This design was run with modified .lib files in place of the original ASAP7 PDK's. Gate delays, capacitances and power were changed (see the excerpt below), so these are not the results of the original ASAP7. The PDK's .lef, .gds and wire RC files are unchanged.

==> src/rtl/gb_write_ctrl.sv <==
// Global-buffer write controller: grants one requester at a time, accepts a fixed-length
// burst of beats and writes them to the GB SRAM at {ID, beat}.
module gb_write_ctrl #(
  parameter int unsigned DATA_W  = 64,
  parameter int unsigned BEAT_W  = 4,
  parameter int unsigned TIMEOUT = 255
) (
  input  logic                  clk,
  input  logic                  rst,
  input  logic                  Wr_Req,
  input  logic [5:0]            Wr_ID,
  input  logic [DATA_W-1:0]     Wr_Dat_In,
  input  logic                  Wr_Dat_Vld,
  output logic [1:0]            State_Wr,
  output logic                  Wr_Grant,
  output logic [5:0]            Wr_Grant_ID,
  output logic                  Wr_Dat_Rdy,
  output logic                  GB_We,
  output logic [6+BEAT_W-1:0]   GB_Addr,
  output logic [DATA_W-1:0]     GB_Dat,
  output logic                  Wr_Done,
  output logic                  Wr_Abort
);

  localparam int unsigned ID_W   = 6;
  localparam int unsigned WAIT_W = 8;

  // Encoding is observed directly by the arbiter.
  typedef enum logic [1:0] {
    IDLE           = 2'b00,
    REQ_READY      = 2'b01,
    READY_TO_WRITE = 2'b11,
    WRITE          = 2'b10
  } state_t;

  state_t              state, state_next;
  logic [ID_W-1:0]     cur_id;
  logic [BEAT_W-1:0]   beat_cnt;
  logic [WAIT_W-1:0]   wait_cnt;
  logic                accept, last_beat, expire, latch_id;

  // Next-state and per-cycle control decode
  always_comb begin
    state_next = state;
    accept     = 1'b0;
    last_beat  = 1'b0;
    expire     = 1'b0;
    latch_id   = 1'b0;
    case (state)
      IDLE: begin
        if (Wr_Req) begin
          latch_id   = 1'b1;
          state_next = REQ_READY;
        end
      end
      REQ_READY: state_next = READY_TO_WRITE;
      READY_TO_WRITE: begin
        // A beat arriving on the expiry cycle wins over the timeout.
        if (Wr_Dat_Vld) begin
          accept     = 1'b1;
          state_next = WRITE;
        end else if (wait_cnt == WAIT_W'(TIMEOUT - 1)) begin
          expire     = 1'b1;
          state_next = IDLE;
        end
      end
      WRITE: begin
        if (Wr_Dat_Vld) begin
          accept = 1'b1;
          if (beat_cnt == '1) begin
            last_beat  = 1'b1;
            state_next = IDLE;
          end
        end
      end
      default: state_next = IDLE;
    endcase
  end

  // State, counters and registered outputs
  always_ff @(posedge clk) begin
    if (rst) begin
      state      <= IDLE;
      cur_id     <= '0;
      beat_cnt   <= '0;
      wait_cnt   <= '0;
      Wr_Grant   <= 1'b0;
      Wr_Dat_Rdy <= 1'b0;
      GB_We      <= 1'b0;
      GB_Addr    <= '0;
      GB_Dat     <= '0;
      Wr_Done    <= 1'b0;
      Wr_Abort   <= 1'b0;
    end else begin
      state      <= state_next;
      Wr_Grant   <= (state_next == REQ_READY);
      Wr_Dat_Rdy <= (state_next == READY_TO_WRITE) || (state_next == WRITE);
      GB_We      <= accept;
      Wr_Done    <= last_beat;
      Wr_Abort   <= expire;
      if (latch_id) cur_id <= Wr_ID;
      if (state == READY_TO_WRITE && !accept && !expire) wait_cnt <= wait_cnt + WAIT_W'(1);
      else                                               wait_cnt <= '0;
      if (accept) begin
        beat_cnt <= beat_cnt + BEAT_W'(1);
        GB_Addr  <= {cur_id, beat_cnt};
        GB_Dat   <= Wr_Dat_In;
      end
    end
  end

  assign State_Wr    = state;
  assign Wr_Grant_ID = cur_id;

endmodule

==> config.mk <==
export PLATFORM = asap7
export DESIGN_NAME = gb_write_ctrl
export DESIGN_NICKNAME = d
export VERILOG_FILES = /design/src/rtl/gb_write_ctrl.sv
export SDC_FILE = /design/constraint.sdc
export NUM_CORES = 1
export LEC_CHECK = 0
export BUFFER_PORTS_ARGS = -buffer_cell BUFx2_ASAP7_75t_R
export CORE_MARGIN = 2
export CORE_UTILIZATION = 51
export CORNER = TC
export DETAILED_ROUTE_END_ITERATION = 8
export GPL_TIMING_DRIVEN = 0
export PLACE_DENSITY = 0.93
export SLEW_MARGIN = 30
export SYNTH_ARGS = -nofsm -noshare
export SYNTH_HDL_FRONTEND = slang
export SYNTH_SLANG_ARGS = --single-unit
export TC_NLDM_LIB_FILES = /design/modified/asap7sc7p5t_AO_RVT_TT_nldm_211120.lib /design/modified/asap7sc7p5t_INVBUF_RVT_TT_nldm_220122.lib /design/modified/asap7sc7p5t_OA_RVT_TT_nldm_211120.lib /design/modified/asap7sc7p5t_SIMPLE_RVT_TT_nldm_211120.lib /design/modified/asap7sc7p5t_SEQ_RVT_TT_nldm_220123.lib
==> constraint.sdc <==
# times in ps, capacitances in fF
create_clock -name clk -period 260 [get_ports clk]
set_clock_uncertainty 20 [all_clocks]
set_input_delay 13 -clock clk [delete_from_list [all_inputs] [get_ports clk]]
set_output_delay 13 -clock clk [all_outputs]
set_load 2 [all_outputs]
==> asap7_excerpts/config.mk <==
# From asap7/config.mk (excerpt)
# A value set with ?= is a default, which the design's own settings replace.
export DONT_USE_CELLS          = *x1p*_ASAP7* *xp*_ASAP7*
export DONT_USE_CELLS          += SDF* ICG*
export MIN_ROUTING_LAYER       ?= M2
export MIN_CLK_ROUTING_LAYER   ?= M4
export MAX_ROUTING_LAYER       ?= M7
==> asap7_excerpts/tech.lef <==
# From asap7/lef/asap7_tech_1x_201209.lef (excerpt)
LAYER M2
  TYPE ROUTING ;
  DIRECTION HORIZONTAL ;
  WIDTH 0.018 ;
  PITCH 0.045 0.036 ;
END M2
LAYER M3
  TYPE ROUTING ;
  DIRECTION VERTICAL ;
  PITCH 0.036 ;
  WIDTH 0.018 ;
END M3
LAYER M4
  TYPE ROUTING ;
  DIRECTION HORIZONTAL ;
  PITCH 0.048 ;
  WIDTH 0.024 ;
END M4
LAYER M5
  TYPE ROUTING ;
  DIRECTION VERTICAL ;
  PITCH 0.048 ;
  WIDTH 0.024 ;
END M5
LAYER M6
  TYPE ROUTING ;
  DIRECTION HORIZONTAL ;
  PITCH 0.064 ;
  WIDTH 0.032 ;
END M6
LAYER M7
  TYPE ROUTING ;
  DIRECTION VERTICAL ;
  PITCH 0.064 ;
  WIDTH 0.032 ;
  TYPE ROUTING ;
  DIRECTION VERTICAL ;
END M7
# From asap7/lef/asap7sc7p5t_28_R_1x_220121a.lef (excerpt)
SITE asap7sc7p5t
  CLASS CORE ;
  SIZE 0.054 BY 0.270 ;
END asap7sc7p5t
==> asap7_excerpts/setRC.tcl <==
# From asap7/setRC.tcl (excerpt)
# Resistance in kohm and capacitance in fF, per um of wire. Final timing uses extracted values instead.
set_layer_rc -layer M2 -resistance 4.62311E-02 -capacitance 1.84542E-01
set_layer_rc -layer M3 -resistance 3.63251E-02 -capacitance 1.53955E-01
set_layer_rc -layer M4 -resistance 2.03083E-02 -capacitance 1.89434E-01
set_layer_rc -layer M5 -resistance 1.93005E-02 -capacitance 1.71593E-01
set_layer_rc -layer M6 -resistance 1.18619E-02 -capacitance 1.76146E-01
set_layer_rc -layer M7 -resistance 1.25311E-02 -capacitance 1.47030E-01
set_wire_rc -signal -resistance 3.23151E-02 -capacitance 1.73323E-01
set_wire_rc -clock -resistance 5.13971E-02 -capacitance 1.44549E-01
==> asap7_excerpts/modified/cells.lib <==
/* modified .lib: these are not the original PDK's values */
/* An excerpt, not the whole library; the values are the modified ones that the flow read. Cells:
   for some kinds of gate, the type with the most total area after synthesis. Some cells of the
   worst setup path after layout are included. Some of that path's arcs have their delay table, with
   only the index points near the path's slews and loads. Of an arc's conditions, only those that
   set its delay on the path are kept. The other tables are samples, cut to their first index
   points. Units and nominal conditions, the same in each file, are given once. Everything else is
   left out. */
/* /design/modified/asap7sc7p5t_AO_RVT_TT_nldm_211120.lib (modified) */
library (asap7sc7p5t_AO_RVT_TT_nldm_211120) {
  delay_model : table_lookup;
  capacitive_load_unit (1,ff);
  leakage_power_unit : "1pW";
  time_unit : "1ps";
  voltage_unit : "1V";
  nom_voltage : 0.7;
  lu_table_template (delay_template_7x7_x1) {
    variable_1 : input_net_transition;
    variable_2 : total_output_net_capacitance;
  }
  cell (AO21x1_ASAP7_75t_R) {
    area : 0.08748;
    leakage_power () {
      value : 54.5999;
    }
    pin (Y) {
      direction : output;
      function : "(A1 * A2) + (B)";
      timing () {
        related_pin : "A1";
        timing_sense : positive_unate;
        timing_type : combinational;
        cell_rise (delay_template_7x7_x1) {
          index_1 ("5, 10");
          index_2 ("0.72, 1.44, 2.88");
          values ( \
            "15.4822, 18.521, 24.0427", \
            "16.511, 19.5483, 25.0649" \
          );
        }
      }
    }
    pin (A1) {
      direction : input;
      capacitance : 0.517103;
    }
    pin (A2) {
      direction : input;
      capacitance : 0.530119;
    }
    pin (B) {
      direction : input;
      capacitance : 0.530785;
    }
  }
}
/* /design/modified/asap7sc7p5t_INVBUF_RVT_TT_nldm_220122.lib (modified) */
library (asap7sc7p5t_INVBUF_RVT_TT_nldm_211120) {
  lu_table_template (delay_template_7x7_x1) {
    variable_1 : input_net_transition;
    variable_2 : total_output_net_capacitance;
  }
  cell (BUFx2_ASAP7_75t_R) {
    area : 0.0729;
    leakage_power () {
      value : 98.2267;
    }
    pin (Y) {
      direction : output;
      function : "A";
      timing () {
        related_pin : "A";
        timing_sense : positive_unate;
        timing_type : combinational;
        cell_rise (delay_template_7x7_x1) {
          index_1 ("5, 10, 20");
          index_2 ("1.44, 2.88");
          values ( \
            "16.4535, 19.6749", \
            "18.1807, 21.3344", \
            "21.3194, 24.4944" \
          );
        }
      }
    }
    pin (A) {
      direction : input;
      capacitance : 0.544965;
    }
  }
  cell (INVx1_ASAP7_75t_R) {
    area : 0.04374;
    leakage_power () {
      value : 18.4172;
    }
    pin (Y) {
      direction : output;
      function : "!A";
      timing () {
        related_pin : "A";
        timing_sense : negative_unate;
        timing_type : combinational;
        cell_rise (delay_template_7x7_x1) {
          index_1 ("5, 10, 20");
          index_2 ("0.72, 1.44, 2.88");
          values ( \
            "7.32158, 10.4317, 16.51", \
            "9.22132, 12.3129, 18.3517", \
            "12.2888, 16.1847, 22.4345" \
          );
        }
      }
    }
    pin (A) {
      direction : input;
      capacitance : 0.681921;
    }
  }
}
/* /design/modified/asap7sc7p5t_OA_RVT_TT_nldm_211120.lib (modified) */
library (asap7sc7p5t_OA_RVT_TT_nldm_211120) {
  lu_table_template (delay_template_7x7_x1) {
    variable_1 : input_net_transition;
    variable_2 : total_output_net_capacitance;
  }
  power_lut_template (power_template_7x7_x1) {
    variable_1 : input_transition_time;
    variable_2 : total_output_net_capacitance;
  }
  cell (OA211x2_ASAP7_75t_R) {
    area : 0.11664;
    leakage_power () {
      value : 102.99;
    }
    pin (Y) {
      direction : output;
      function : "(A1 * B * C) + (A2 * B * C)";
      timing () {
        related_pin : "C";
        timing_sense : positive_unate;
        timing_type : combinational;
        when : "(A1 * A2 * B)";
        cell_fall (delay_template_7x7_x1) {
          index_1 ("5, 10, 20, 40");
          index_2 ("1.44, 2.88, 5.76");
          values ( \
            "51.8081, 57.485, 66.522", \
            "54.1071, 59.817, 68.8331", \
            "58.9456, 64.6493, 73.6236", \
            "69.6836, 75.3789, 84.4082" \
          );
        }
      }
      internal_power () {
        related_pin : "C";
        when : "(!A1 * A2 * B)";
        rise_power (power_template_7x7_x1) {
          index_1 ("5, 10, 20");
          index_2 ("1.44, 2.88");
          values ( \
            "0.228064, 0.235555", \
            "0.225675, 0.233335", \
            "0.223974, 0.231046" \
          );
        }
      }
    }
    pin (A1) {
      direction : input;
      capacitance : 0.512497;
    }
    pin (A2) {
      direction : input;
      capacitance : 0.542753;
    }
    pin (B) {
      direction : input;
      capacitance : 0.413503;
    }
    pin (C) {
      direction : input;
      capacitance : 0.424677;
    }
  }
}
/* /design/modified/asap7sc7p5t_SIMPLE_RVT_TT_nldm_211120.lib (modified) */
library (asap7sc7p5t_SIMPLE_RVT_TT_nldm_211120) {
  lu_table_template (delay_template_7x7_x1) {
    variable_1 : input_net_transition;
    variable_2 : total_output_net_capacitance;
  }
  power_lut_template (power_template_7x7_x1) {
    variable_1 : input_transition_time;
    variable_2 : total_output_net_capacitance;
  }
  cell (AND3x1_ASAP7_75t_R) {
    area : 0.08748;
    leakage_power () {
      value : 73.5548;
    }
    pin (Y) {
      direction : output;
      function : "(A * B * C)";
      timing () {
        related_pin : "A";
        timing_sense : positive_unate;
        timing_type : combinational;
        cell_rise (delay_template_7x7_x1) {
          index_1 ("5, 10");
          index_2 ("0.72, 1.44");
          values ( \
            "26.5029, 31.0796", \
            "28.0708, 32.7047" \
          );
        }
      }
    }
    pin (A) {
      direction : input;
      capacitance : 0.760784;
    }
    pin (B) {
      direction : input;
      capacitance : 0.713389;
    }
    pin (C) {
      direction : input;
      capacitance : 0.712454;
    }
  }
  cell (NAND2x1_ASAP7_75t_R) {
    area : 0.08748;
    leakage_power () {
      value : 70.2513;
    }
    pin (Y) {
      direction : output;
      function : "(!A) + (!B)";
      timing () {
        related_pin : "A";
        timing_sense : negative_unate;
        timing_type : combinational;
        cell_rise (delay_template_7x7_x1) {
          index_1 ("5, 10");
          index_2 ("0.72, 1.44, 2.88");
          values ( \
            "10.896, 14.0084, 20.0789", \
            "12.6971, 15.9117, 21.962" \
          );
        }
      }
    }
    pin (A) {
      direction : input;
      capacitance : 0.980281;
    }
    pin (B) {
      direction : input;
      capacitance : 0.980428;
    }
  }
  cell (NOR2x1_ASAP7_75t_R) {
    area : 0.08748;
    leakage_power () {
      value : 45.9552;
    }
    pin (Y) {
      direction : output;
      function : "(!A * !B)";
      timing () {
        related_pin : "A";
        timing_sense : negative_unate;
        timing_type : combinational;
        cell_rise (delay_template_7x7_x1) {
          index_1 ("5, 10");
          index_2 ("0.72, 1.44");
          values ( \
            "8.54645, 11.13", \
            "9.93105, 12.535" \
          );
        }
      }
    }
    pin (A) {
      direction : input;
      capacitance : 0.951292;
    }
    pin (B) {
      direction : input;
      capacitance : 0.966321;
    }
  }
  cell (OR3x1_ASAP7_75t_R) {
    area : 0.08748;
    leakage_power () {
      value : 47.4175;
    }
    pin (Y) {
      direction : output;
      function : "(A) + (B) + (C)";
      timing () {
        related_pin : "A";
        timing_sense : positive_unate;
        timing_type : combinational;
        cell_fall (delay_template_7x7_x1) {
          index_1 ("20, 40");
          index_2 ("1.44, 2.88");
          values ( \
            "28.2565, 33.2832", \
            "32.9768, 38.0578" \
          );
        }
      }
      internal_power () {
        related_pin : "C";
        rise_power (power_template_7x7_x1) {
          index_1 ("5, 10");
          index_2 ("0.72, 1.44");
          values ( \
            "0.144898, 0.15096", \
            "0.139555, 0.145505" \
          );
        }
      }
    }
    pin (A) {
      direction : input;
      capacitance : 0.567849;
    }
    pin (B) {
      direction : input;
      capacitance : 0.53094;
    }
    pin (C) {
      direction : input;
      capacitance : 0.531214;
    }
  }
  cell (OR4x1_ASAP7_75t_R) {
    area : 0.10206;
    pin (Y) {
      direction : output;
      function : "(A) + (B) + (C) + (D)";
      timing () {
        related_pin : "D";
        timing_sense : positive_unate;
        timing_type : combinational;
        cell_fall (delay_template_7x7_x1) {
          index_1 ("20, 40");
          index_2 ("0.72, 1.44");
          values ( \
            "33.6166, 37.0839", \
            "36.517, 39.9741" \
          );
        }
      }
    }
    pin (A) {
      direction : input;
      capacitance : 0.572328;
    }
    pin (B) {
      direction : input;
      capacitance : 0.529781;
    }
    pin (C) {
      direction : input;
      capacitance : 0.525866;
    }
    pin (D) {
      direction : input;
      capacitance : 0.544543;
    }
  }
  cell (OR4x2_ASAP7_75t_R) {
    area : 0.11664;
    pin (Y) {
      direction : output;
      function : "(A) + (B) + (C) + (D)";
      timing () {
        related_pin : "C";
        timing_sense : positive_unate;
        timing_type : combinational;
        cell_fall (delay_template_7x7_x1) {
          index_1 ("20, 40");
          index_2 ("2.88, 5.76, 11.52");
          values ( \
            "44.6655, 50.9736, 61.1703", \
            "47.9391, 54.2321, 64.4394" \
          );
        }
      }
    }
    pin (A) {
      direction : input;
      capacitance : 0.570482;
    }
    pin (B) {
      direction : input;
      capacitance : 0.529514;
    }
    pin (C) {
      direction : input;
      capacitance : 0.526391;
    }
    pin (D) {
      direction : input;
      capacitance : 0.543108;
    }
  }
  cell (XOR2x2_ASAP7_75t_R) {
    area : 0.16038;
    leakage_power () {
      value : 157.935;
    }
    pin (Y) {
      direction : output;
      function : "(A * !B) + (!A * B)";
      timing () {
        related_pin : "A";
        timing_sense : positive_unate;
        timing_type : combinational;
        when : "!B";
        cell_rise (delay_template_7x7_x1) {
          index_1 ("5, 10, 20");
          index_2 ("1.44, 2.88");
          values ( \
            "20.6056, 24.1002", \
            "21.6847, 25.1769", \
            "23.6855, 27.1614" \
          );
        }
      }
    }
    pin (A) {
      direction : input;
      capacitance : 0.810337;
    }
    pin (B) {
      direction : input;
      capacitance : 0.855387;
    }
  }
}
/* /design/modified/asap7sc7p5t_SEQ_RVT_TT_nldm_220123.lib (modified) */
library (asap7sc7p5t_SEQ_RVT_TT_nldm_220123) {
  lu_table_template (delay_template_7x7) {
    variable_1 : input_net_transition;
    variable_2 : total_output_net_capacitance;
  }
  power_lut_template (passive_power_template_7x1) {
    variable_1 : input_transition_time;
  }
  cell (DFFHQNx1_ASAP7_75t_R) {
    area : 0.2916;
    leakage_power () {
      value : 82.7053;
    }
    pin (QN) {
      direction : output;
      function : "IQN";
      timing () {
        related_pin : "CLK";
        timing_sense : non_unate;
        timing_type : rising_edge;
        cell_fall (delay_template_7x7) {
          index_1 ("40, 80");
          index_2 ("2.88, 5.76");
          values ( \
            "61.9281, 72.9925", \
            "68.8176, 79.8888" \
          );
        }
      }
    }
    pin (CLK) {
      direction : input;
      capacitance : 0.545946;
      internal_power () {
        when : "(!D * !QN)";
        fall_power (passive_power_template_7x1) {
          index_1 ("5, 10, 20");
          values ( \
            "0.74025, 0.735822, 0.728213" \
          );
        }
      }
    }
    pin (D) {
      direction : input;
      capacitance : 0.642645;
    }
    ff (IQN,IQNN) {
      clocked_on : "CLK";
      next_state : "!D";
    }
  }
}
Results with the modified .lib:
; After elaboration in Yosys (flattened, before gate mapping)
; Index checks and enable logic that the tools add are counted.
; Widths: inputs -> output; s select.
[totals]
elab_cells = 47
output_inout_bits = 87
regBits = 99
inputBits = 74
[op_classes]
n_reduce_logical = 9
mux = 14
addsub = 2
n_eq_ne = 8
n_bitwise = 3
[op_table]
columns = op, count
row1 = $mux 2, 5
row2 = $add 8x1->8 const B, 1
row3 = $eq 2x2->1 const B, 4
row4 = $eq 8x8->1 const B, 1
row5 = $mux 1, 8
row6 = $pmux 2 s4, 1
row7 = $add 4x1->4 const B, 1
row8 = $eq 2x1->1 const B, 2
row9 = $eq 4x4->1 const B, 1
row10 = $reduce_or 2->1, 2
row11 = $not 1->1, 3
row12 = $reduce_or 3->1, 1
row13 = $logic_and 1x1->1, 2
row14 = $logic_not 1->1, 2
row15 = $logic_not 2->1, 1
row16 = $logic_or 1x1->1, 1

; Depth between registers and ports, before layout
[depth]
ltp_word = 8
mapped_depth = 5

; Worst setup path before layout
; OpenSTA, ideal clock, no wires.
[synth_timing]
path_type = reg2reg
startpoint = register wait_cnt[1]
endpoint = register Wr_Dat_Rdy
path_stages_with_launch = 5
path_slack_ps = 14.3
period_less_slack_ps = 245.7
t_arrival_ps = 218.4
setup_time_ps = 7.3
n_path_buf = 0
path_cell_list = DFFHQNx1 OR3x1 OR4x2 OR4x1 OA211x2
[synth_between]
elab_chain_len = 6
[synth_rtl]
columns = element, line_no
row1 = from (decl), 39  ; logic [WAIT_W-1:0] wait_cnt;
row2 = from (signal assigned), 102  ; if (state == READY_TO_WRITE && !accept && !expire) wait_cnt <= wait_cnt + WAIT_W'(1);
row3 = $eq 8x8->1 *, 62  ; end else if (wait_cnt == WAIT_W'(TIMEOUT - 1)) begin
row4 = $mux 2 *, 62
row5 = $mux 2 *, 59  ; if (Wr_Dat_Vld) begin
row6 = $pmux 2 s4 *, 49  ; case (state)
row7 = $eq 2x2->1, 97  ; Wr_Dat_Rdy <= (state_next == READY_TO_WRITE) || (state_next == WRITE);
row8 = $logic_or 1x1->1 *, 97
row9 = to (signal assigned), 97
row10 = to (decl), 17  ; output logic Wr_Dat_Rdy,
; Every way passes the cells marked *; elsewhere a longest branch is shown, timed or not.
; A chain may end at the register's enable or synchronous reset.

; Worst setup path in the final report
[layout_timing]
startpoint = register wait_cnt[4]
endpoint = register Wr_Dat_Rdy
; The elaborated chain is that of the path after synthesis.

; Use of the excerpt's cells after synthesis
[synth_cells_by_type]
columns = lib_cell, count, area_um2
row1 = DFFHQNx1, 98, 28.577
row2 = OA211x2, 81, 9.448
row3 = OR3x1, 74, 6.474
row4 = INVx1, 93, 4.068
row5 = BUFx2, 33, 2.406
row6 = NAND2x1, 15, 1.312
row7 = XOR2x2, 4, 0.642
row8 = AND3x1, 7, 0.612
row9 = AO21x1, 6, 0.525
row10 = OR4x1, 4, 0.408
row11 = NOR2x1, 4, 0.350
row12 = OR4x2, 1, 0.117
row13 = other types (9), 22, 2.231
row14 = all cells, 442, 57.168

; Slew, load and delay along the final worst setup path
; Extracted parasitics: loads include the wires, and delays are computed at the effective capacitance, not at the whole load.
[layout_path_start]
path_type = reg2reg
launch_clock_arrival_ps = 66.3
[layout_arcs]
columns = lib_cell, arc, edge_in_out, input_wire_delay_ps, input_transition_ps, output_load_fF, arc_delay_ps, out_arrival_ps
row1 = DFFHQNx1, CLK -> QN, rise -> fall, 0.0, 43.9, 3.64, 65.3, 131.6
row2 = OR3x1, A -> Y, fall -> fall, 0.5, 36.7, 2.59, 36.1, 168.2
row3 = OR4x2, C -> Y, fall -> fall, 0.2, 21.6, 4.64, 48.5, 217.0
row4 = OR4x1, D -> Y, fall -> fall, 0.6, 25.8, 0.68, 34.3, 251.8
row5 = OA211x2, C -> Y, fall -> fall, 0.1, 11.6, 0.69, 51.9, 303.8
[layout_path_end]
t_arrival_ps = 303.8
required_ps = 306.3
path_slack_ps = 2.5

Results with the modified .lib:
==> reports/metrics.cfg <==
[timing]
hold_viol = 0
max_freq_mhz = 3880
worst_pin_slew_ps = 65.7
post-route-min-period_ps = 257
setup_viol = 0
slew_violations = 0
rsz0062_at_grt = yes
period_share_pct = 99.0
slew_headroom_pct = 79.5
whs_ps = 7.40

[worst_setup_path]
r2r_cells = 4
cp_top_family = simple AND/OR/NAND/NOR gates
reg2reg_setup_slack_ps = 3
critical_path_arrival_ps = 304
crit_path_top_delay_cell = DFFHQNx1
critical_path_required_ps = 306
cp_cell_sequence = OR3x1, OR4x2, OR4x1, OA211x2
endpoint_kind = flop
cp.depth = 4
crit_fanout = 6
critPathKind = reg -> reg
r2r-end = Wr_Dat_Rdy$_SDFF_PP0_
timing.rr.start = wait_cnt[4]$_SDFF_PP0_
path_buf_inv = 0
slowest_delay_ps = 65
cp-start-kind = flop

[die]
die_w_um = 14.6
die_area_um2 = 213
die_h_um = 14.6
initial_core_util_pct = 52.9
std_cell_rows = 38
coreArea_um2 = 108
io_pins = 161

[logic_synthesis]
netlist_instances = 442
syn_area_um2 = 57.2
synth_area_per_cell_um2 = 0.129
yosysWarnings = 1
ys_seq_elements = 98
ys_types = 21
synthesis.nets = 516
seq_area_frac_synth_pct = 50.0

[layout]
areaGrowthSynthToFinish_pct = 46.6
finalInstanceArea_um2 = 83.8
diodes = 0
regArea_um2 = 28.6
fin_nets = 847
layout_common_cells = BUFx2, DFFHQNx1, INVx1, OA211x2, OR3x1
n_fill_cell = 439
final_util_pct = 77.6
final_common_cell = BUFx2
multi_input_area_um2 = 21.8
layout-drive-gt1-share_pct = 60.1

[route]
drt_first_iter_violations = 212
vias = 5675
wirelength_um = 1840
viasPerCell = 6.67
routed.top_layer = M7
antenna_left = 0
route.m4.wl_um = 221
route.detailed.drc = 0
wl_per_cell_um = 2.16
wl_m2_um = 578
wl_m3_um = 899
dr.pass1.iters = 4

[global_routing]
grt_max_degree = 14
grt_pass1_wl_um = 2700
grt_overflow_total = 0
grt_pass1_vias = 5360
grt_usage_pct = 9.82

[pwr]
cellPowerDensity_nw_per_um2 = 13900
p_leak_nw = 44.8
power_w = 0.00116
ir_drop_mv = 7.25

[placed_design]
placed_cell_area_um2 = 71.0
gp_congestion = 0.559
hpwlAfterDp_um = 1170
port_buffers = 160

[worst_hold_path]
hold_depth = 5
hp-class = in -> reg
hold_end = GB_We$_SDFF_PP0_
hold_start = Wr_Dat_Vld

[cts]
root_buffer = BUFx2
path_clk_slew_ps = 44
clkSinkCount = 98
ctsHtreeMaxLevel = 3
numCtsBuffers = 9
clockBufferDepth = 2
tritoncts = done
clk_latency_ps = 68

[run_status]
status = complete, no violations

[run]
cap_violations = 0

worst reg2reg max path: cells and delay by family (launching register included):
kind | cells | stage delay, ps
AO/OA/AOI/OAI | 1 | 52
flip-flops | 1 | 65
AND/OR/NAND/NOR | 3 | 120
synthesized netlist by cell type:
cell type | number | area share, %
AND2x4 | 1 | 0.26
NAND2x1 | 15 | 2.3
OR4x1 | 4 | 0.71
OR5x1 | 4 | 0.82
INVx1 | 93 | 7.1
OR4x2 | 1 | 0.20
OA21x2 | 3 | 0.54
AND2x2 | 4 | 0.61
BUFx3 | 2 | 0.31
AOI21x1 | 3 | 0.61
XOR2x2 | 4 | 1.1
NOR2x1 | 4 | 0.61
DFFHQNx1 | 98 | 50
OA211x2 | 81 | 17
AND3x1 | 7 | 1.1
BUFx2 | 33 | 4.2
OR2x2 | 1 | 0.15
OAI21x1 | 2 | 0.41
AO21x1 | 6 | 0.92
OR3x1 | 74 | 11
INVx2 | 2 | 0.20
where the power goes:
group | leakage, nW | switching, W | internal (W)
combinational | 36.2 | 0.000104 | 0.000179
clock | 0.737 | 0.000151 | 0.0000984
sequential | 7.84 | 0.0000107 | 0.000621
total | 44.8 | 0.000266 | 0.000899
logic make-up after synthesis:
kind of cell              after synthesis  synth area share (%)
buffers and inverters                 130                  11.8
and+or+nand+nor                       115                  18.1
DFF                                    98                  50.0
AOI/OAI and AO/OA                      95                  19.0
xor gates and xnor gates                4                  1.12
layout make-up:
class                           instances  share of cell area [%]
Buffer                                 35                    3.08
Clock buffer                           13                    1.23
Inverter                               95                    4.99
Multi-Input combinational cell        214                    26.1
Sequential cell                        98                    34.1
Tap cell                               76                    2.64
Timing Repair Buffer                  320                    27.9
stage by stage:
stage,TNS [ps],cells,setup WS [ps]
floorplan,0,442,14.3
global placement,0,678,3.22
detailed placement,-2.10,678,-1.16
CTS,0,830,1.33
global route,-8.01,851,-2.39
finish,0,851,2.51
metal layers:
| metal | up-vias | GRT usage (%) |
|---|---|---|
| M1 | 2137 | - |
| M2 | 2910 | 18.9 |
| M3 | 503 | 20.4 |
| M4 | 121 | 4.02 |
| M5 | 2 | 4.49 |
| M6 | 2 | 0.0287 |
| M7 | - | 0.135 |
flip-flops by register name, summed over array words and instances, names as in the netlist:
name         cells
GB_Addr         10
Wr_Done          1
Wr_Grant         1
Wr_Abort         1
wait_cnt         8
GB_We            1
Wr_Grant_ID      6
GB_Dat          64
State_Wr         1
beat_cnt         4
Wr_Dat_Rdy       1
worst max-delay path by stage:
stage                                 from                       to
CTS                 wait_cnt[1]$_SDFF_PP0_    Wr_Dat_Rdy$_SDFF_PP0_
detailed placement   Wr_Dat_Rdy$_SDFF_PP0_   wait_cnt[2]$_SDFF_PP0_
global placement     Wr_Dat_Rdy$_SDFF_PP0_   wait_cnt[2]$_SDFF_PP0_
global route         Wr_Dat_Rdy$_SDFF_PP0_  GB_Addr[0]$_SDFFE_PP0P_
floorplan           wait_cnt[1]$_SDFF_PP0_    Wr_Dat_Rdy$_SDFF_PP0_
finish              wait_cnt[4]$_SDFF_PP0_    Wr_Dat_Rdy$_SDFF_PP0_
timing repair:
item                                    CTS  global route
endpoints found under the hold margin    82            10
setup buffers                             0             4
endpoints found under the setup margin    2             9
resized for setup                         1             0
hold buffers                            139            17
No activity file was read; power rests on OpenSTA's default activity.
